===== src/rtl/proc_pkg.sv =====
// Shared opcode and state definitions for the program sequencer and its watchdog.
package proc_pkg;

    localparam logic [2:0] OP_MV   = 3'b000;
    localparam logic [2:0] OP_MVI  = 3'b001;
    localparam logic [2:0] OP_ADD  = 3'b010;
    localparam logic [2:0] OP_SUB  = 3'b011;
    localparam logic [2:0] OP_HALT = 3'b111;

    typedef enum logic [1:0] {
        StIdle,
        StFetch,
        StIssue,
        StWait
    } seq_state_e;

    // Only opcodes 000-011 reach the processor; HALT is handled before this test.
    function automatic logic op_legal(input logic [2:0] op);
        return !op[2];
    endfunction

endpackage


===== src/rtl/seq_watchdog.sv =====
// Loadable down-counter bounding how long the sequencer waits for Done.
module seq_watchdog #(
    parameter int unsigned TIMEOUT = 7
) (
    input  logic Clock,
    input  logic Resetn,
    input  logic load,
    input  logic dec,
    output logic expired
);

    localparam int unsigned CW = $clog2(TIMEOUT + 1);

    logic [CW-1:0] count;

    // Loaded with TIMEOUT-1 so expired is high during the last permitted wait cycle.
    always_ff @(posedge Clock) begin
        if (!Resetn) begin
            count <= '0;
        end else if (load) begin
            count <= CW'(TIMEOUT - 1);
        end else if (dec && count != '0) begin
            count <= count - CW'(1);
        end
    end

    assign expired = (count == '0);

endmodule


===== src/rtl/proc_sequencer.sv =====
// Instruction-fetch controller feeding the 9-bit simple processor from a synchronous ROM.
module proc_sequencer
    import proc_pkg::*;
#(
    parameter int unsigned AW      = 5,
    parameter int unsigned TIMEOUT = 7
) (
    input  logic          Clock,
    input  logic          Resetn,
    input  logic          Start,
    input  logic          Step,
    input  logic          Pause,
    output logic [AW-1:0] Rom_Addr,
    input  logic [8:0]    Rom_Q,
    output logic [8:0]    Proc_DIN,
    output logic          Proc_Run,
    input  logic          Proc_Done,
    output logic [AW-1:0] PC,
    output logic          Busy,
    output logic          Halted,
    output logic          Illegal,
    output logic          Error,
    output logic [15:0]   Instr_Count
);

    seq_state_e state;
    logic       step_mode;
    logic       is_mvi;
    logic       wd_expired;
    logic [2:0] op;

    assign op = Rom_Q[8:6];

    seq_watchdog #(
        .TIMEOUT (TIMEOUT)
    ) u_watchdog (
        .Clock   (Clock),
        .Resetn  (Resetn),
        .load    ((state == StIssue) && op_legal(op)),
        .dec     (state == StWait),
        .expired (wd_expired)
    );

    // From ISSUE onward the ROM is pointed at PC+1 so WAIT sees the mvi immediate.
    always_comb begin
        Proc_Run = 1'b0;
        Proc_DIN = '0;
        Rom_Addr = PC;
        case (state)
            StIssue: begin
                Rom_Addr = PC + 1'b1;
                if (op_legal(op)) begin
                    Proc_Run = 1'b1;
                    Proc_DIN = Rom_Q;
                end
            end
            StWait: begin
                Rom_Addr = PC + 1'b1;
                Proc_DIN = Rom_Q;
            end
            default: ;
        endcase
    end

    always_ff @(posedge Clock) begin
        if (!Resetn) begin
            state       <= StIdle;
            PC          <= '0;
            Instr_Count <= '0;
            Busy        <= 1'b0;
            Halted      <= 1'b0;
            Illegal     <= 1'b0;
            Error       <= 1'b0;
            step_mode   <= 1'b0;
            is_mvi      <= 1'b0;
        end else begin
            unique case (state)
                StIdle: begin
                    if (Start) begin
                        PC        <= '0;
                        Halted    <= 1'b0;
                        step_mode <= 1'b0;
                        Busy      <= 1'b1;
                        state     <= StFetch;
                    end else if (Step) begin
                        step_mode <= 1'b1;
                        Busy      <= 1'b1;
                        state     <= StFetch;
                    end
                end
                StFetch: state <= StIssue;
                StIssue: begin
                    is_mvi <= (op == OP_MVI);
                    if (op == OP_HALT) begin
                        Halted <= 1'b1;
                        Busy   <= 1'b0;
                        state  <= StIdle;
                    end else if (op_legal(op)) begin
                        state <= StWait;
                    end else begin
                        Illegal <= 1'b1;
                        PC      <= PC + 1'b1;
                        if (step_mode) begin
                            Busy  <= 1'b0;
                            state <= StIdle;
                        end else begin
                            state <= StFetch;
                        end
                    end
                end
                StWait: begin
                    if (Proc_Done) begin
                        if (Instr_Count != 16'hFFFF) Instr_Count <= Instr_Count + 1'b1;
                        PC <= is_mvi ? PC + AW'(2) : PC + AW'(1);
                        if (step_mode || Pause) begin
                            Busy  <= 1'b0;
                            state <= StIdle;
                        end else begin
                            state <= StFetch;
                        end
                    end else if (wd_expired) begin
                        Error <= 1'b1;
                        PC    <= PC + 1'b1;
                        Busy  <= 1'b0;
                        state <= StIdle;
                    end
                end
                default: state <= StIdle;
            endcase
        end
    end

endmodule


===== config.mk =====
export PLATFORM = asap7
export DESIGN_NAME = proc_sequencer
export DESIGN_NICKNAME = d
export VERILOG_FILES = /design/src/rtl/proc_pkg.sv /design/src/rtl/seq_watchdog.sv /design/src/rtl/proc_sequencer.sv
export SDC_FILE = /design/constraint.sdc
export NUM_CORES = 1
export LEC_CHECK = 0
export BUFFER_PORTS_ARGS = -buffer_cell BUFx4_ASAP7_75t_R
export CORE_UTILIZATION = 58
export CORNER = BC
export CTS_CLUSTER_DIAMETER = 20
export DETAILED_ROUTE_END_ITERATION = 8
export GPL_ROUTABILITY_DRIVEN = 0
export PLACE_DENSITY_LB_ADDON = 0.05
export REMOVE_ABC_BUFFERS = 1
export SLEW_MARGIN = 20
export SYNTH_ARGS = -nofsm -noshare
export SYNTH_HDL_FRONTEND = slang
export SYNTH_SLANG_ARGS = --single-unit

===== constraint.sdc =====
# times in ps, capacitances in fF
create_clock -name Clock -period 370 [get_ports Clock]
set_input_delay 111 -clock Clock [delete_from_list [all_inputs] [get_ports Clock]]
set_output_delay 111 -clock Clock [all_outputs]
set_load 5 [all_outputs]

==> results.yml, run 1 <==
outcome:
  status: "finished clean"
timing:
  worst_slack_ps: 25.6
  finalMaxSlewViolations: 0
  whs_ps: 45.3
  fin_crit_ps: 344
  relSlewSlack_pct: 68.5
  fmax_ghz: 2.90
  finalCritPeriodShare_pct: 93.1
  worst_clock_skew_ps: 4.17
  finalHoldViolCount: 0
  setup_viol: 0
  worst_pin_slew_ps: 101
  finalSetupTns_ps: 0
  rsz0062_at_grt: "false"
cells_and_area:
  syn2layout_area_growth_pct: 26.2
  drive_gt1_share_pct: 46.7
  multi_input_area_sq_um: 16.6
  fillers: 276
  antenna_cells: 0
  layout_common_cells: "54 x BUFx4, 38 x INVx1, 32 x DFFHQNx1"
  final_core_util_pct: 76.2
  fin_nets: 303
  layout_commonest_cell: "BUFx4"
  seq_area_sq_um: 9.33
cts:
  cts_max_level: 2
  ctsResizeCount: 0
  cts_made_buffers: 5
  cts_setup_buffers: 0
  clk_latency_ps: 39
  cts_tree: "done"
  hold_buffers: 0
  cts_sinks: 32
  clkTransAtPathRegs_ps: 26
  root_buffer: "BUFx2"
  clockBufferDepth: 2
setup_path:
  endpoint: "Proc_DIN[1]"
  crit_path_start: "state[1]$_SDFFE_PN0P_"
  timing.rr.end: "PC[0]$_SDFFE_PN0P_"
  worstReg2RegStart: "state[1]$_SDFFE_PN0P_"
  cp-start-kind: "flip-flop"
  arrival_ps: 233
  cp_data_required_time_ps: 259
  critPathMaxFanout: 16
  ff2ff_path_depth: 6
  endpoint_kind: "output pin"
  crit_type: "reg -> out"
  r2r_slack_ps: 131
logic_synthesis:
  syn_area_sq_um: 28.4
  ys_ff_latch: 32
  yosysWarnings: 1
  seq_area_frac_synth_pct: 32.8
  ys_types: 31
  synth_cells: 236
  avgSynthCellArea_sq_um: 0.120
placement:
  dp_hpwl_microns: 381
  portBuffers: 54
  dpl_worst_slack_ps: 28.5
pwr:
  power.leakage_nw: 24.5
  pwr_density_cell_nw_per_um2: 8930
  finalPower_mw: 0.320
  ir_drop_mv: 3.58
drt:
  viasPerCell: 6.43
  antenna_left: 0
  drt-m2-wl_microns: 195
  vias: 2180
  highest_layer: "M5"
  dr_wl_m4_microns: 47
  drt-initial-drc-count: 51
  routedWlPerCell_microns: 1.49
  wl_m3_microns: 234
  totalWireLength_microns: 504
  drc_errors: 0
  drtPass1Iterations: 3
die:
  die_y_microns: 9.00
  die_w_microns: 9.00
  ioPinCount: 55
  rows: 25
  initial_core_util_pct: 60.4
  die_area_sq_um: 81.0
  core_area_sq_um: 47.0
global_route:
  grt_pass1_vias: 2044
  grt.total_usage_pct: 8.10
  grt_pass1_wl_microns: 839
  grt_max_degree: 31
  overflow: 0
worst_hold_path:
  hold_path.class: "reg -> reg"
run:
  cap_violations: 0
[per-stage QoR]
| step | cells | cell area [sq um] |
|---|---|---|
| 3_3_place_gp | 331 | 34.7 |
| 2_1_floorplan | 225 | 27.6 |
| 6_report | 339 | 35.9 |
| 5_1_grt | 339 | 35.9 |
| 4_1_cts | 339 | 35.9 |
| 3_5_place_dp | 331 | 34.7 |
[cell type report]
cell class	count	area share, %
clock inverter	1	0.203
clock buffer	7	2.89
multi-input combinational	155	46.3
inverter	38	4.64
tap	50	4.07
timing repair buffer	56	15.9
sequential	32	26.0
[registers in the layout (all words and copies together) (netlist names)]
register          count
Instr_Count          16
u_watchdog.count      3
state                 2
Error                 1
Halted                1
step_mode             1
Illegal               1
PC                    5
is_mvi                1
Busy                  1
[cell usage after synthesis (all sizes together)]
| cell type | number | area share (%) |
|---|---|---|
| AO32 | 4 | 1.6 |
| NAND3 | 2 | 1.1 |
| OA21 | 12 | 4.3 |
| BUF | 11 | 2.9 |
| OR2 | 8 | 2.6 |
| NOR2 | 7 | 2.4 |
| NAND2 | 10 | 3.1 |
| AO21 | 9 | 2.8 |
| AND5 | 5 | 2.1 |
| AND3 | 9 | 2.8 |
| DFFHQN | 32 | 33 |
| INV | 38 | 5.8 |
| OR3 | 10 | 3.2 |
| XNOR2 | 14 | 8.0 |
| OAI21 | 5 | 2.1 |
| XOR2 | 1 | 0.56 |
| OA211 | 9 | 3.7 |
| AND2 | 24 | 7.4 |
| AOI211 | 1 | 0.62 |
| OR5 | 2 | 0.82 |
| AOI21 | 5 | 2.1 |
| OR4 | 8 | 2.9 |
| AND4 | 6 | 2.2 |
| NOR3 | 4 | 2.3 |
[worst max-delay path, cell delays in order, from the launching register on]
cell	delay (ps)
DFFHQNx1	79
OR3x1	39
INVx1	13
OR2x2	24
AND2x2	18
BUFx4	20
[cells by family (layout without fill, tap and decap cells)]
logic type	after synthesis	in the layout	synth area share [%]
flops	32	32	32.8
compound gates	45	45	17.1
xor+xnor	15	15	8.52
buf+inv	49	102	8.72
simple gates	95	95	32.8
[worst min path at each step]
stage / startpoint / cells after the start / end / slack, ps
finish: Instr_Count[4]$_SDFFE_PN0P_ / 1 / Instr_Count[4]$_SDFFE_PN0P_ / 45
CTS: Instr_Count[4]$_SDFFE_PN0P_ / 1 / Instr_Count[4]$_SDFFE_PN0P_ / 45
floorplan: Instr_Count[4]$_SDFFE_PN0P_ / 1 / Instr_Count[4]$_SDFFE_PN0P_ / 42
global route: Instr_Count[4]$_SDFFE_PN0P_ / 1 / Instr_Count[4]$_SDFFE_PN0P_ / 47
global placement: Instr_Count[4]$_SDFFE_PN0P_ / 1 / Instr_Count[4]$_SDFFE_PN0P_ / 44
detailed placement: Instr_Count[4]$_SDFFE_PN0P_ / 1 / Instr_Count[4]$_SDFFE_PN0P_ / 44
[report_power, final]
part	switching [mW]	internal [mW]
registers	0.00524	0.134
logic	0.0298	0.0268
clock network	0.0500	0.0737
[layer usage]
layer | up-vias | GRT usage, %
M3 | 112 | 14.9
M1 | 897 | -
M2 | 1137 | 17.5
M6 | 0 | 0
M4 | 34 | 3.62
M7 | - | 0
M5 | 0 | 3.79
(Power assumes the default switching activity.)
==> run 2, diff against run 1 <==
--- a/config.mk
+++ b/config.mk
@@ -6,7 +6,7 @@
 export NUM_CORES = 1
 export LEC_CHECK = 0
 export BUFFER_PORTS_ARGS = -buffer_cell BUFx4_ASAP7_75t_R
-export CORE_UTILIZATION = 58
+export CORE_UTILIZATION = 59
 export CORNER = BC
 export CTS_CLUSTER_DIAMETER = 20
 export DETAILED_ROUTE_END_ITERATION = 8
@@ -16,4 +16,6 @@
 export SLEW_MARGIN = 20
 export SYNTH_ARGS = -nofsm -noshare
 export SYNTH_HDL_FRONTEND = slang
+export SYNTH_HIERARCHICAL = 1
+export SYNTH_MINIMUM_KEEP_SIZE = 0
 export SYNTH_SLANG_ARGS = --single-unit
==> results.yml, run 2 <==
pwr:
  pwr-share-seq_pct: 47.6
  pwr_density_cell_nw_per_um2: 8330
  p_switching_mw: 0.0900
  finalPower_mw: 0.298
  switching_share_pct: 30.2
  clockPowerShare_pct: 25.3
  ir_drop_mv: 2.34
  p_comb_share_pct: 27.1
  internal_power_mw: 0.208
  power.leakage_nw: 24.7
drt:
  wl_m3_microns: 253
  routedWlPerCell_microns: 1.55
  drtPass1Iterations: 2
  drt-m2-wl_microns: 197
  drt-initial-drc-count: 47
  vias: 2254
  drc_errors: 0
  dr_wl_m4_microns: 68
  totalWireLength_microns: 538
  antenna_left: 0
  viasPerCell: 6.50
setup_path:
  endpoint_kind: "output pin"
  path_cells: "BUFx4 -> INVx1 -> AND3x1 -> OR2x2 -> AND2x2 -> BUFx4"
  crit_path_max_incr_delay_ps: 22
  critPathMaxFanout: 8
  cp_data_required_time_ps: 259
  crit_type: "in -> out"
  arrival_ps: 224
  cp-start-kind: "input pin"
  crit_path_frequent_cell: "BUFx4"
  crit_path_top_delay_cell: "OR2x2"
timing:
  finalCritPeriodShare_pct: 90.5
  fin_crit_ps: 335
  whs_ps: 39.0
  worst_pin_slew_ps: 59.1
  rsz0062_at_grt: "false"
  relSlewSlack_pct: 81.5
  worst_slack_ps: 35.1
  finalMaxSlewViolations: 0
  finalHoldViolCount: 0
  setup_viol: 0
  worst_clock_skew_ps: 2.92
  fmax_ghz: 2.99
  finalSetupTns_ps: 0
cts:
  ctsResizeCount: 0
  cts_tree: "done"
  cts_sinks: 32
  cts_setup_buffers: 0
  clk_latency_ps: 37
  cts_max_level: 2
  root_buffer: "BUFx2"
  clockBufferDepth: 2
  clkTransAtPathRegs_ps: 22
  cts_made_buffers: 5
  hold_buffers: 0
logic_synthesis:
  ys.flop_type: "DFFHQNx1"
  yosysMostFrequentCell: "INVx1"
  yosysTopAreaCellShare_pct: 32.0
  ys_types: 32
  yosysWarnings: 33
  syn_area_sq_um: 29.2
  ys_ff_latch: 32
  synth_common_cells: "37 x INVx1, 32 x DFFHQNx1, 24 x AND2x2"
  async_flop_share_pct: 0
  seq_area_frac_synth_pct: 32.0
  synth_area_leader_cell: "DFFHQNx1"
  synthTopCellsByArea: "DFFHQNx1 32%, AND2x2 7.2%, AND3x1 6.6%, INVx1 5.5%, XNOR2x2 4.4%"
  synth_cells: 246
  avgSynthCellArea_sq_um: 0.119
cells_and_area:
  layout_common_cells: "54 x BUFx4, 37 x INVx1, 32 x DFFHQNx1"
  final_core_util_pct: 76.1
  layout_commonest_cell: "BUFx4"
  syn2layout_area_growth_pct: 22.6
  drive_gt1_share_pct: 43.1
  antenna_cells: 0
  largestRegisters: "Instr_Count x16, PC x5, u_watchdog/count x3"
  largest-register: "Instr_Count"
  largest_register_ffs: 16
  fin_nets: 312
worst_hold_path:
  hold_path.class: "reg -> reg"
die:
  core_area_sq_um: 47.0
  ioPinCount: 55
  die_y_microns: 9.03
  rows: 25
  die_area_sq_um: 81.6
  initial_core_util_pct: 62.0
  die_w_microns: 9.03
global_route:
  overflow: 0
  grt_max_degree: 35
  grt_pass1_wl_microns: 900
  grt_pass1_vias: 2209
  grt.total_usage_pct: 8.56
outcome:
  status: "finished clean"
run:
  cap_violations: 0
placement:
  dp_hpwl_microns: 423
  dpl_worst_slack_ps: 35.2
  portBuffers: 54
==> run 2: stage by stage <==
stage | cells | area [sq um]
floorplan | 233 | 27.9
global placement | 340 | 35.2
detailed placement | 340 | 35.2
CTS | 347 | 35.8
global route | 347 | 35.8
finish | 347 | 35.8
==> run 2: cell type report <==
type | instances | area, sq um
multi-input combinational | 163 | 16.9
fill | 253 | 11.3
sequential | 32 | 9.33
timing repair buffer | 57 | 5.77
inverter | 38 | 1.69
tap | 50 | 1.46
clock buffer | 7 | 0.598
==> run 2: power groups by stage <==
| stage | Combinational (mW) | Sequential (mW) | Clock, mW |
|---|---|---|---|
| after detailed placement | 0.0808 | 0.147 | 0 |
| after CTS | 0.0810 | 0.142 | 0.0756 |
| after floorplan | 0.0537 | 0.148 | 0 |
| after global placement | 0.0806 | 0.147 | 0 |
| after global routing | 0.0837 | 0.142 | 0.0794 |
| final | 0.0808 | 0.142 | 0.0752 |
==> run 2: cells by family after synthesis <==
family | synth area share [%]
flip-flops | 32.0
AND/OR/NAND/NOR | 38.3
buffers and inverters | 10.0
XOR/XNOR | 6.75
AO/OA/AOI/OAI | 12.9
==> run 2: worst max-delay path: cells and delay by family <==
kind | cells | cell delay (ps)
buffers and inverters | 3 | 51
AND/OR/NAND/NOR | 3 | 61
==> run 2: layer usage <==
| layer | part of all wire (%) | global-route usage (%) |
|---|---|---|
| M2 | 37 | 17.0 |
| M3 | 47 | 17.3 |
| M4 | 13 | 4.48 |
| M5 | 3.3 | 3.00 |
| M6 | 0 | 0 |
| M7 | 0 | 0 |
==> run 2: final timing paths <==
kind                                 from                           end  slack, ps  depth (start not counted)
min reg2reg  Instr_Count[15]$_SDFFE_PN0P_  Instr_Count[15]$_SDFFE_PN0P_         39                          1
min          Instr_Count[15]$_SDFFE_PN0P_  Instr_Count[15]$_SDFFE_PN0P_         39                          1
max reg2reg         state[1]$_SDFFE_PN0P_  Instr_Count[11]$_SDFFE_PN0P_        154                          6
max                              Rom_Q[8]                   Proc_DIN[6]         35                          6
